==> src/rtl/csi_param_pkg.sv <==
// Shared types and constants for the CSI-2 lane HS burst sequencer:
// state encoding, the HS sync byte and default protocol timings in byte-clock cycles.
`timescale 1ns/1ps
package csi_param_pkg;

  typedef enum logic [2:0] {
    STOP,
    HS_RQST,
    PREPARE,
    HS_ZERO,
    SYNC,
    PAYLOAD,
    TRAIL,
    EXIT
  } hs_state_t;

  localparam logic [7:0] HS_SYNC_SEQUENCE = 8'b1011_1000;

  localparam int DEF_LPX_CYC     = 4;
  localparam int DEF_PREPARE_CYC = 3;
  localparam int DEF_ZERO_CYC    = 8;
  localparam int DEF_TRAIL_CYC   = 4;
  localparam int DEF_EXIT_CYC    = 7;

  localparam int CNT_W = 16;

  // Phase counter load value for a phase lasting n cycles.
  function automatic logic [CNT_W-1:0] cyc_load(input int n);
    return CNT_W'(n - 1);
  endfunction

endpackage

==> src/rtl/csi_lane_hs_seq.sv <==
// CSI-2 data-lane HS burst sequencer: LP-11 -> LP-01 -> LP-00 -> HS-0 -> sync -> payload -> trail -> LP-11.
// Optional burst/underrun statistics ports are enabled by defining CSI_SEQ_STATS_EN.
`timescale 1ns/1ps
module csi_lane_hs_seq
  import csi_param_pkg::*;
#(
  parameter int LPX_CYC     = DEF_LPX_CYC,
  parameter int PREPARE_CYC = DEF_PREPARE_CYC,
  parameter int ZERO_CYC    = DEF_ZERO_CYC,
  parameter int TRAIL_CYC   = DEF_TRAIL_CYC,
  parameter int EXIT_CYC    = DEF_EXIT_CYC
) (
  input  logic       clk,
  input  logic       rst,
  input  logic       tx_req,
  input  logic       tx_valid,
  input  logic [7:0] tx_data,
  input  logic       tx_last,
  output logic       tx_ready,
  output logic       lp_dp,
  output logic       lp_dn,
  output logic       hs_en,
  output logic [7:0] hs_data,
  output logic       busy,
  output logic       underrun
`ifdef CSI_SEQ_STATS_EN
  ,
  output logic [15:0] burst_cnt,
  output logic [7:0]  underrun_cnt
`endif
);

  if (LPX_CYC < 1 || PREPARE_CYC < 1 || ZERO_CYC < 1 || TRAIL_CYC < 1 || EXIT_CYC < 1) begin : g_param_check
    $error("csi_lane_hs_seq: all cycle-count parameters must be >= 1");
  end

  hs_state_t        r_state, w_state_next;
  logic [CNT_W-1:0] r_cnt, w_cnt_next;
  logic [7:0]       r_last_byte;
  logic             r_tx_ready, r_lp_dp, r_lp_dn, r_hs_en, r_busy, r_underrun;
  logic [7:0]       r_hs_data;
  logic             w_lp_dp, w_lp_dn, w_hs_en;
  logic [7:0]       w_hs_data;
  logic             w_cnt_zero, w_accept, w_underrun_det;
  logic [7:0]       w_trail_byte;

  assign w_cnt_zero     = (r_cnt == '0);
  assign w_accept       = r_tx_ready && tx_valid;
  assign w_underrun_det = (r_state == PAYLOAD) && !tx_valid;
  assign w_trail_byte   = {8{~r_last_byte[7]}};

  always_ff @(posedge clk or posedge rst) begin
    if (rst) begin
      r_state <= STOP;
      r_cnt   <= '0;
    end else begin
      r_state <= w_state_next;
      r_cnt   <= w_cnt_next;
    end
  end

  // An underrun cycle already drives the first trail byte, so the TRAIL state is one cycle shorter.
  always_comb begin
    w_state_next = r_state;
    w_cnt_next   = w_cnt_zero ? '0 : r_cnt - CNT_W'(1);
    case (r_state)
      STOP:    if (tx_req) begin w_state_next = HS_RQST; w_cnt_next = cyc_load(LPX_CYC); end
      HS_RQST: if (w_cnt_zero) begin w_state_next = PREPARE; w_cnt_next = cyc_load(PREPARE_CYC); end
      PREPARE: if (w_cnt_zero) begin w_state_next = HS_ZERO; w_cnt_next = cyc_load(ZERO_CYC); end
      HS_ZERO: if (w_cnt_zero) begin w_state_next = SYNC; w_cnt_next = cyc_load(1); end
      SYNC:    if (w_cnt_zero) begin w_state_next = PAYLOAD; w_cnt_next = '0; end
      PAYLOAD: begin
        if (!tx_valid) begin
          if (TRAIL_CYC == 1) begin
            w_state_next = EXIT;
            w_cnt_next   = cyc_load(EXIT_CYC);
          end else begin
            w_state_next = TRAIL;
            w_cnt_next   = cyc_load(TRAIL_CYC - 1);
          end
        end else if (tx_last) begin
          w_state_next = TRAIL;
          w_cnt_next   = cyc_load(TRAIL_CYC);
        end
      end
      TRAIL:   if (w_cnt_zero) begin w_state_next = EXIT; w_cnt_next = cyc_load(EXIT_CYC); end
      EXIT:    if (w_cnt_zero) begin w_state_next = STOP; w_cnt_next = '0; end
      default: begin w_state_next = STOP; w_cnt_next = '0; end
    endcase
  end

  // Line image of the current state; registered, so the lane lags the state by one cycle.
  always_comb begin
    w_lp_dp   = 1'b0;
    w_lp_dn   = 1'b0;
    w_hs_en   = 1'b0;
    w_hs_data = 8'h00;
    case (r_state)
      STOP, EXIT: begin w_lp_dp = 1'b1; w_lp_dn = 1'b1; end
      HS_RQST:    w_lp_dn = 1'b1;
      PREPARE:    ;
      HS_ZERO:    w_hs_en = 1'b1;
      SYNC:       begin w_hs_en = 1'b1; w_hs_data = HS_SYNC_SEQUENCE; end
      PAYLOAD:    begin w_hs_en = 1'b1; w_hs_data = tx_valid ? tx_data : w_trail_byte; end
      TRAIL:      begin w_hs_en = 1'b1; w_hs_data = w_trail_byte; end
      default:    begin w_lp_dp = 1'b1; w_lp_dn = 1'b1; end
    endcase
  end

  always_ff @(posedge clk or posedge rst) begin
    if (rst) begin
      r_lp_dp    <= 1'b1;
      r_lp_dn    <= 1'b1;
      r_hs_en    <= 1'b0;
      r_hs_data  <= 8'h00;
      r_tx_ready <= 1'b0;
      r_busy     <= 1'b0;
      r_underrun <= 1'b0;
    end else begin
      r_lp_dp    <= w_lp_dp;
      r_lp_dn    <= w_lp_dn;
      r_hs_en    <= w_hs_en;
      r_hs_data  <= w_hs_data;
      r_tx_ready <= (w_state_next == PAYLOAD);
      r_busy     <= (w_state_next != STOP);
      r_underrun <= w_underrun_det;
    end
  end

  // Cleared at sync so an empty payload trails as if the last byte were 8'h00.
  always_ff @(posedge clk or posedge rst) begin
    if (rst) begin
      r_last_byte <= 8'h00;
    end else if (r_state == SYNC) begin
      r_last_byte <= 8'h00;
    end else if (w_accept) begin
      r_last_byte <= tx_data;
    end
  end

  assign tx_ready = r_tx_ready;
  assign lp_dp    = r_lp_dp;
  assign lp_dn    = r_lp_dn;
  assign hs_en    = r_hs_en;
  assign hs_data  = r_hs_data;
  assign busy     = r_busy;
  assign underrun = r_underrun;

`ifdef CSI_SEQ_STATS_EN
  logic [15:0] r_burst_cnt;
  logic [7:0]  r_underrun_cnt;

  always_ff @(posedge clk or posedge rst) begin
    if (rst) begin
      r_burst_cnt    <= 16'd0;
      r_underrun_cnt <= 8'd0;
    end else begin
      if (r_state == EXIT && w_cnt_zero) r_burst_cnt <= r_burst_cnt + 16'd1;
      if (w_underrun_det && r_underrun_cnt != 8'hFF) r_underrun_cnt <= r_underrun_cnt + 8'd1;
    end
  end

  assign burst_cnt    = r_burst_cnt;
  assign underrun_cnt = r_underrun_cnt;
`endif

endmodule

==> config.mk <==
export PLATFORM = asap7
export DESIGN_NAME = csi_lane_hs_seq
export DESIGN_NICKNAME = d
export VERILOG_FILES = /design/src/rtl/csi_param_pkg.sv /design/src/rtl/csi_lane_hs_seq.sv
export SDC_FILE = /design/constraint.sdc
export NUM_CORES = 1
export LEC_CHECK = 0
export ABC_AREA = 0
export BUFFER_PORTS_ARGS = -buffer_cell BUFx3_ASAP7_75t_R
export CAP_MARGIN = 20
export CORE_MARGIN = 1
export CORE_UTILIZATION = 57
export CORNER = BC
export CTS_CLUSTER_DIAMETER = 8
export DETAILED_ROUTE_END_ITERATION = 8
export PLACE_DENSITY = 0.81
export RECOVER_POWER = 100
export SLEW_MARGIN = 20
export SYNTH_ARGS = -nofsm -noshare
export SYNTH_HDL_FRONTEND = slang
export SYNTH_SLANG_ARGS = --single-unit
==> constraint.sdc <==
# times in ps, capacitances in fF
create_clock -name clk -period 260 [get_ports clk]
set_clock_uncertainty 15 [all_clocks]
set_input_delay 52 -clock clk [delete_from_list [all_inputs] [get_ports clk]]
set_output_delay 52 -clock clk [all_outputs]
set_load 2 [all_outputs]
==> results of run 1 <==
==> kinds of logic after synthesis <==
group / Yosys count
other: 1
flip-flops: 34
buffers and inverters: 28
AND/OR/NAND/NOR: 45
AO/OA/AOI/OAI: 43
XOR/XNOR: 11
==> area by class of cell <==
class | count | area, um2
flip-flops and latches | 34 | 12.9
fillers | 225 | 12.1
multi-input cells | 99 | 10.6
repair buffers | 31 | 2.46
tie cells | 34 | 1.49
well taps | 48 | 1.40
inverters | 21 | 0.919
clock buffers | 7 | 0.831
==> path summary, 6_finish.rpt <==
kind	start	to	slack [ps]	cells past startpoint
max	r_cnt[2]	r_cnt[4]	20	4
min	tx_data[6]	hs_data[6]	8	2
max reg2reg	r_cnt[2]	r_cnt[4]	20	4
min reg2reg	tx_ready	r_last_byte[7]	31	2
max in group asynchronous	rst	r_cnt[15]	143	3
min in group asynchronous	rst	hs_en	15	2
==> worst reg2reg max path: cells and delay by family (launching register included) <==
| kind | cells | stage delay [ps] |
|---|---|---|
| simple gates | 4 | 169 |
| flops | 1 | 52 |
==> stage by stage <==
step / util [%] / instances / worst slack (ps)
after CTS: 72.2 / 274 / 27.2
final: 71.6 / 274 / 20.2
after detailed placement: 70.3 / 267 / 29.8
after global routing: 71.6 / 274 / 12.0
after floorplan: - / 195 / 41.7
after global placement: 70.3 / 267 / 36.0
==> state kept, by name, indices dropped and copies added (netlist names) <==
name	cells
busy	1
hs_data	8
hs_en	1
lp_dn	1
lp_dp	1
r_cnt	16
r_last_byte	1
r_state	3
tx_ready	1
underrun	1
==> layer usage <==
metal,vias up,wire length [um]
M1,632,-
M2,950,169
M3,96,221
M4,16,32
M5,0,11
M6,0,0
M7,-,0
==> where the power goes <==
part	internal [uW]	switching (uW)	total [uW]
registers	253	70.8	324
logic	196	148	345
clock network	77.6	65.9	144
total	527	285	812
==> cell usage after synthesis (all sizes together) <==
library cell / number
AND2: 11
AND3: 11
AND4: 9
AO21: 15
AO211: 1
AO22: 1
AO221: 2
AOI21: 6
BUF: 7
DFFASRHQN: 34
INV: 21
NAND2: 3
NOR2: 8
OA21: 11
OA211: 3
OAI21: 4
OR2: 1
OR3: 2
TIEHI: 1
XNOR2: 11
==> impl_metrics.json, run 1 <==
{
  "worstPathArrival_ps": 259,
  "cts_hold_buf": 0,
  "critPathBufInv": 0,
  "post_dp_cell_area_um2": 30.0,
  "design_area_um2": 30.6,
  "die_area_um2": 74.6,
  "clockBufferDepth": 2,
  "die_x_um": 8.64,
  "initial_core_util_pct": 58.8,
  "fin_crit_ps": 240,
  "hold_violations": 0,
  "worst_slew_pin_slew_ps": 90.6,
  "top_usage_layer": "M2",
  "hold_slack_ps": 8.44,
  "syn_area_um2": 25.1,
  "cp_max_fo": 13,
  "critPathMaxStageDelay_ps": 54,
  "slew_headroom_pct": 71.7,
  "cts_setup_buffers": 0,
  "min_period_over_period_pct": 92.2,
  "drive_gt1_share_pct": 35.0,
  "p_leak_uw": 0.0157,
  "place.detailed.hpwl_um": 318,
  "hold_class": "in2reg",
  "coreArea_um2": 42.7,
  "end_kind": "register",
  "setup_viol": 0,
  "clockRootBuffer": "BUFx2",
  "synthAdderAreaFrac_pct": 0,
  "cts_resized": 0,
  "diodes": 0,
  "ys.warnings.count": 1,
  "cp.required_ps": 279,
  "insertion_delay_ps": 38,
  "cp_top_family": "simple AND/OR/NAND/NOR gates",
  "drt-initial-drc-count": 52,
  "portBuffers": 26,
  "ios": 27,
  "globalRouteTotalUtil_pct": 7.69,
  "clk_pin_slew_ps": 23,
  "die_y_um": 8.64,
  "cts_tree": "done",
  "routed_wl_um": 434,
  "grtUsagem4_pct": 2.89,
  "grt_pass1_vias": 1607,
  "cts_sinks": 34,
  "remaining_drc_errors": 0,
  "gp_congestion": 0.538,
  "path_class": "reg2reg",
  "final_cell_mix": "34 x DFFASRHQNx1, 34 x TIEHIx1, 22 x BUFx2",
  "yosys.area.top_type": "DFFASRHQNx1",
  "grt_pass1_wl_um": 738,
  "synth_simple_gate_area_share_pct": 16.8,
  "fmax_mhz": 4170,
  "gr-total-overflow": 0,
  "viasPerCell": 6.18,
  "synth_cell_types": 26,
  "synth_area_leaders": "DFFASRHQNx1 51%, XNOR2x2 7.0%, AO21x1 5.2%, OA21x2 4.5%, AND3x1 3.8%",
  "drv_cap": 0,
  "synth_comb_area_leader": "compound AO/OA/AOI/OAI gates",
  "worstSetupStartpointType": "register",
  "area_delta_synth_final_pct": 21.7,
  "finalMaxSlewViolations": 0,
  "syn_area_per_cell_um2": 0.155,
  "rsz0062_at_grt": "false",
  "total_power_uw": 812,
  "critPathSlowestCell": "AND4x2",
  "postSynthCellCount": 162,
  "use_m2_pct": 16.7,
  "numCtsBuffers": 5,
  "yosysSeqAreaShare_pct": 51.3,
  "avgRoutedWirePerCell_um": 1.58,
  "synth.top_cell.area_share_pct": 51.3,
  "ir_drop_v": 0.00461,
  "synth-seq-cells": 34,
  "grt_max_degree": 23,
  "setup-tns-final_ps": 0,
  "synth-compound-area-share_pct": 18.4,
  "first_pass_iters": 2,
  "powerDensity_nw_per_um2": 26500,
  "outcome": "finished, final reports clean",
  "grtUsagem3_pct": 15.6,
  "fin_nets": 239,
  "num_vias": 1694,
  "postRouteAntennaNets": 0,
  "synth_xor_xnor_area_share_pct": 7.02,
  "num_rows": 24,
  "h-tree-depth": 2,
  "cp_cell_sequence": "AND4x1 > AND4x2 > NOR2x1 > AND2x2"
}
No activity file was read; power rests on OpenSTA's default activity.
==> inputs of run 2 (changes only) <==
--- a/config.mk
+++ b/config.mk
@@ -5,11 +5,11 @@
 export SDC_FILE = /design/constraint.sdc
 export NUM_CORES = 1
 export LEC_CHECK = 0
-export ABC_AREA = 0
+export ABC_AREA = 1
 export BUFFER_PORTS_ARGS = -buffer_cell BUFx3_ASAP7_75t_R
 export CAP_MARGIN = 20
 export CORE_MARGIN = 1
-export CORE_UTILIZATION = 57
+export CORE_UTILIZATION = 58
 export CORNER = BC
 export CTS_CLUSTER_DIAMETER = 8
 export DETAILED_ROUTE_END_ITERATION = 8
==> run 2 against run 1 <==
Critical path depth increased by 4. Count of clock-buffer cells in the layout stayed put. Design area increased by 7.7%. Hold slack worse by 0.92 ps. Die area increased by 5.5%. Sequential power up 10%. Core utilization up 0.064 points. Via count rose by 1.5%. Sequential cell count stayed put. Register-to-register slack better by 6 ps. Power rose by 14%. Largest power group unchanged.
==> impl_metrics.json, run 2 <==
{
  "yosysMostFrequentCell": "INVx1",
  "min_period_over_period_pct": 89.8,
  "critical_path_depth": 8,
  "insertion_delay_ps": 37,
  "synth.top_cells.by_count": "38 x INVx1, 34 x DFFASRHQNx1, 24 x NAND2x1, 16 x NOR2x1, 15 x AO21x1",
  "total_power_uw": 925,
  "gp_congestion": 0.519,
  "p_leak_uw": 0.0163,
  "cp_cell_sequence": "NAND2x2 > NOR2x2 > NAND2x2 > NOR2x1 > INVx2 > NAND2x1 > AO21x1 > NAND2x1",
  "finalMaxSlewViolations": 0,
  "gr-total-overflow": 0,
  "critPathBufInv": 1,
  "path_class": "reg2reg",
  "register_area_um2": 12.9,
  "grt_max_degree": 19,
  "initial_core_util_pct": 59.7,
  "setup-tns-final_ps": 0,
  "critPathSlowestCell": "DFFASRHQNx1",
  "worstPathArrival_ps": 245,
  "yosys.area.top_type": "DFFASRHQNx1",
  "mostFrequentLayoutCell": "INVx1",
  "end_kind": "register",
  "drv_cap": 0,
  "max_flop_register": "r_cnt",
  "critPathMaxStageDelay_ps": 59,
  "area_delta_synth_final_pct": 20.1,
  "diodes": 0,
  "clockRootBuffer": "BUFx2",
  "viasPerCell": 5.46,
  "synth_area_leaders": "DFFASRHQNx1 47%, NAND2x1 7.7%, INVx1 6.1%, NOR2x1 5.1%, AO21x1 4.8%",
  "synth.top_cell.area_share_pct": 47.0,
  "slew_headroom_pct": 65.8,
  "layoutNonFillerInstCount": 315,
  "hold_violations": 0,
  "fin_crit_ps": 234,
  "clk_pin_slew_ps": 22,
  "ys.flop_type": "DFFASRHQNx1",
  "postRouteAntennaNets": 0,
  "rr_worst_depth": 8,
  "place_ws_ps": 33.8,
  "coreArea_um2": 45.9,
  "final_cell_mix": "38 x INVx1, 34 x DFFASRHQNx1, 34 x TIEHIx1",
  "dpl.cell_count": 307,
  "portBuffers": 26,
  "ys.warnings.count": 1,
  "worstHoldPathCells": 3,
  "die_area_um2": 78.7,
  "synth-seq-cells": 34,
  "grt_pass1_wl_um": 715,
  "syn_area_per_cell_um2": 0.139,
  "postSynthCellCount": 197,
  "fill_cells": 260,
  "worst_slew_pin_slew_ps": 109,
  "h-tree-depth": 2,
  "routed_wl_um": 409,
  "avgRoutedWirePerCell_um": 1.30,
  "yosysSeqAreaShare_pct": 47.0,
  "first_pass_iters": 3,
  "powerDensity_nw_per_um2": 28100,
  "place.detailed.hpwl_um": 322,
  "worstSetupStartpointType": "register",
  "hold_class": "in2reg",
  "num_rows": 25,
  "synth_async_sr_flop_share_pct": 100,
  "largest_reg_flops": 16,
  "cts_resized": 0,
  "cts_setup_buffers": 0,
  "setup_slack_ps": 26.4,
  "hold_slack_ps": 7.52,
  "syn_area_um2": 27.4,
  "cts_hold_buf": 0,
  "rsz0062_at_grt": "false",
  "cts_tree": "done",
  "die_x_um": 8.87,
  "outcome": "finished, final reports clean",
  "synth_cell_types": 25,
  "fmax_mhz": 4280,
  "drt-initial-drc-count": 28,
  "cp_top_family": "simple AND/OR/NAND/NOR gates",
  "setup_viol": 0,
  "remaining_drc_errors": 0,
  "die_y_um": 8.87,
  "ios": 27,
  "globalRouteTotalUtil_pct": 7.16,
  "drive_gt1_share_pct": 26.8,
  "fin_nets": 277,
  "cp_max_fo": 10,
  "num_vias": 1720,
  "clockBufferDepth": 2,
  "numCtsBuffers": 5,
  "ir_drop_v": 0.00423,
  "r2r_slack_ps": 26,
  "cp.required_ps": 271,
  "cts_sinks": 34,
  "multiInputGateArea_um2": 12.4,
  "grt_pass1_vias": 1654
}
==> run 2: cell count changes after synthesis, moves of 4 or more <==
| cell | before | now |
|---|---|---|
| AOI21x1 | 6 | 11 |
| AND4x1 | 7 | 0 |
| NOR2x1 | 7 | 16 |
| NAND2x2 | 0 | 5 |
| OA21x2 | 11 | 3 |
| AND3x1 | 11 | 4 |
| XNOR2x2 | 11 | 1 |
| NAND2x1 | 3 | 24 |
| OAI21x1 | 4 | 8 |
| XOR2x2 | 0 | 4 |
| INVx1 | 21 | 38 |
==> run 2: cell type report <==
cell class / count / area share, %
clock inverter: 1 / 0.221
clock buffer: 7 / 1.55
multi-input combinational: 120 / 37.7
timing repair buffer: 29 / 7.00
tap: 50 / 4.43
tie: 34 / 4.52
sequential: 34 / 39.1
inverter: 40 / 5.40
==> run 2: routing by layer <==
layer | wire, um | GRT usage, %
M7 | 0 | 0
M6 | 0 | 0
M5 | 21 | 2.60
M4 | 31 | 2.75
M3 | 194 | 13.9
M2 | 161 | 15.9
==> run 2: worst paths after layout <==
path | from | to
max | r_cnt[0] | r_cnt[0]
min | tx_data[3] | hs_data[3]
max reg2reg | r_cnt[0] | r_cnt[0]
min reg2reg | r_cnt[14] | r_cnt[14]
max in group asynchronous | rst | r_state[1]
min in group asynchronous | rst | hs_en
==> run 2: cell families (layout without fill, tap and decap cells) <==
logic type / count (synthesis) / after routing / share of synthesized area, %
AND/OR/NAND/NOR: 68 / 68 / 24.5
AO/OA/AOI/OAI: 47 / 47 / 18.4
buffers and inverters: 42 / 77 / 7.07
flip-flops: 34 / 34 / 47.0
XOR/XNOR: 5 / 5 / 2.93
other: 1 / 34 / 0.160
==> run 2: per-stage QoR <==
stage	utilization (%)	instance area, um2
floorplan	-	28.9
detailed placement	71.2	32.7
global placement	71.2	32.7
CTS	72.4	33.3
global route	71.7	32.9
finish	71.7	32.9
==> run 2: where the power goes <==
group          switching [uW]  internal (uW)  leakage, uW  total [uW]
logic                     251            216       0.0121         467
registers                62.0            295      0.00391         357
clock network            63.3           37.7     0.000353         101
==> run 2: worst reg2reg max path: cells and delay by family (launching register included) <==
kind | cells | stage delay (ps)
flops | 1 | 59
compound gates | 1 | 19
buf+inv | 1 | 22
simple gates | 6 | 108
==> inputs of run 3 (changes only) <==
--- a/config.mk
+++ b/config.mk
@@ -8,12 +8,10 @@
 export ABC_AREA = 1
 export BUFFER_PORTS_ARGS = -buffer_cell BUFx3_ASAP7_75t_R
 export CAP_MARGIN = 20
-export CORE_MARGIN = 1
-export CORE_UTILIZATION = 58
+export CORE_UTILIZATION = 39
 export CORNER = BC
 export CTS_CLUSTER_DIAMETER = 8
 export DETAILED_ROUTE_END_ITERATION = 8
-export PLACE_DENSITY = 0.81
 export RECOVER_POWER = 100
 export SLEW_MARGIN = 20
 export SYNTH_ARGS = -nofsm -noshare
==> run 3 against run 2 <==
Non-clock buffer count is the same. Largest power group unchanged. Hold slack lost 3.6 ps. Critical endpoint is now r_cnt[14]. Die area grew 37%. Cell count grew 3.2%. Count of clock-buffer cells in the layout shrank 2. Design area grew 0.89%. First-iteration DRC count shrank 29%. Global-route usage shrank 1.8 points. Sequential cell count is the same. Fmax shrank 0.51%. Combinational power shrank 0.9%. Via count grew 4.0%. Highest routed layer unchanged.
==> impl_metrics.json, run 3 (synthesized netlist as in run 2, its figures left out) <==
{
  "min_period_over_period_pct": 90.3,
  "cts_tree": "done",
  "critPathSlowestCell": "DFFASRHQNx1",
  "grt_max_degree": 18,
  "die_y_um": 10.4,
  "end_kind": "register",
  "total_power_uw": 932,
  "cts_resized": 0,
  "setup_slack_ps": 25.2,
  "p_seq_share_pct": 38.6,
  "worst_slew_pin_slew_ps": 105,
  "setup_viol": 0,
  "viasPerCell": 5.50,
  "routed_wl_um": 447,
  "swShare_pct": 41.7,
  "crit_path_start": "r_cnt[0]",
  "fill_cells": 417,
  "grt_pass1_wl_um": 743,
  "diodes": 0,
  "worstHoldStart": "tx_data[4]",
  "cts_sinks": 34,
  "remaining_drc_errors": 0,
  "worstPathArrival_ps": 246,
  "num_vias": 1788,
  "slew_headroom_pct": 67.2,
  "timing.rr.start": "r_cnt[0]",
  "insertion_delay_ps": 40,
  "gp_congestion": 0.493,
  "ios": 27,
  "cp_cell_sequence": "NAND2x2 > NOR2x2 > NAND2x2 > NOR2x1 > INVx2 > NAND2x2 > AOI21x1",
  "max_flop_register": "r_cnt",
  "portBuffers": 26,
  "clockRootBuffer": "BUFx2",
  "globalRouteTotalUtil_pct": 5.36,
  "hold_violations": 0,
  "die_area_um2": 108,
  "first_pass_iters": 2,
  "setup-tns-final_ps": 0,
  "fin_crit_ps": 235,
  "cts_hold_buf": 0,
  "area_delta_synth_final_pct": 21.2,
  "initial_core_util_pct": 40.7,
  "path_class": "reg2reg",
  "hold_class": "in2reg",
  "power_switching_uw": 389,
  "worstSetupStartpointType": "register",
  "clk_pin_slew_ps": 27,
  "avgRoutedWirePerCell_um": 1.38,
  "clockBufferDepth": 2,
  "final_cell_mix": "39 x INVx1, 34 x DFFASRHQNx1, 34 x TIEHIx1",
  "cp_top_family": "simple AND/OR/NAND/NOR gates",
  "finalMaxSlewViolations": 0,
  "mostFrequentLayoutCell": "INVx1",
  "h-tree-depth": 2,
  "cp.required_ps": 271,
  "cts_setup_buffers": 0,
  "critPathBufInv": 1,
  "die_x_um": 10.4,
  "place_ws_ps": 32.8,
  "fin_nets": 277,
  "outcome": "finished, final reports clean",
  "powerDensity_nw_per_um2": 28100,
  "cpMostUsedCell": "NAND2x2",
  "postRouteAntennaNets": 0,
  "largest_reg_flops": 16,
  "place.detailed.hpwl_um": 353,
  "critPathMaxStageDelay_ps": 60,
  "ir_drop_v": 0.00482,
  "cp_max_fo": 10,
  "num_rows": 30,
  "fmax_mhz": 4260,
  "numCtsBuffers": 5,
  "drv_cap": 0,
  "drt-initial-drc-count": 20,
  "p_comb_share_pct": 49.7,
  "coreArea_um2": 67.4,
  "rsz0062_at_grt": "false",
  "clockPowerShare_pct": 11.7,
  "grt_pass1_vias": 1667,
  "drive_gt1_share_pct": 26.4,
  "gr-total-overflow": 0,
  "p_int_uw": 543,
  "p_leak_uw": 0.0162
}
-- run 3: final timing paths --
check / endpoint / slack, ps / cells past startpoint
max in group asynchronous: r_cnt[10] / 150 / 3
max reg2reg: r_cnt[14] / 25 / 7
min reg2reg: r_cnt[14] / 34 / 3
min: hs_data[4] / 4 / 3
max: r_cnt[14] / 25 / 7
min in group asynchronous: hs_data[1] / 17 / 2
-- run 3: area by class of cell --
class                      count  area, um2  area share [%]
clock inverter                 3      0.248           0.746
inverter                      40       1.76            5.31
clock buffer                   5      0.365            1.10
tap                           60       1.75            5.27
timing repair buffer          29       2.29            6.89
multi-input combinational    120       12.4            37.4
tie                           34       1.49            4.48
sequential                    34       12.9            38.8
-- run 3: layer usage --
layer	track usage, %	routed length [um]
M2	11.8	186
M3	10.5	217
M4	1.60	23
M5	2.36	19
M6	0	0
M7	0	0
-- run 3: metrics by stage --
stage	hold WS [ps]	utilization [%]	cell area, um2	instances
after CTS	3.38	49.9	33.6	325
after detailed placement	34.5	49.0	33.0	317
final	3.91	49.3	33.2	325
after global placement	33.6	49.0	33.0	317
after floorplan	31.9	-	28.9	230
after global routing	1.39	49.3	33.2	325
-- run 3: worst reg2reg max path, stage by stage, from the launching register on --
cell,delay (ps)
DFFASRHQNx1,60
NAND2x2,21
NOR2x2,17
NAND2x2,24
NOR2x1,23
INVx2,23
NAND2x2,22
AOI21x1,17
-- run 3: power groups by stage --
stage	clock network [uW]	logic, uW	registers, uW
finish	109	463	360
global route	117	487	365
CTS	111	481	361
detailed placement	0	480	366
global placement	0	478	365
floorplan	0	407	355
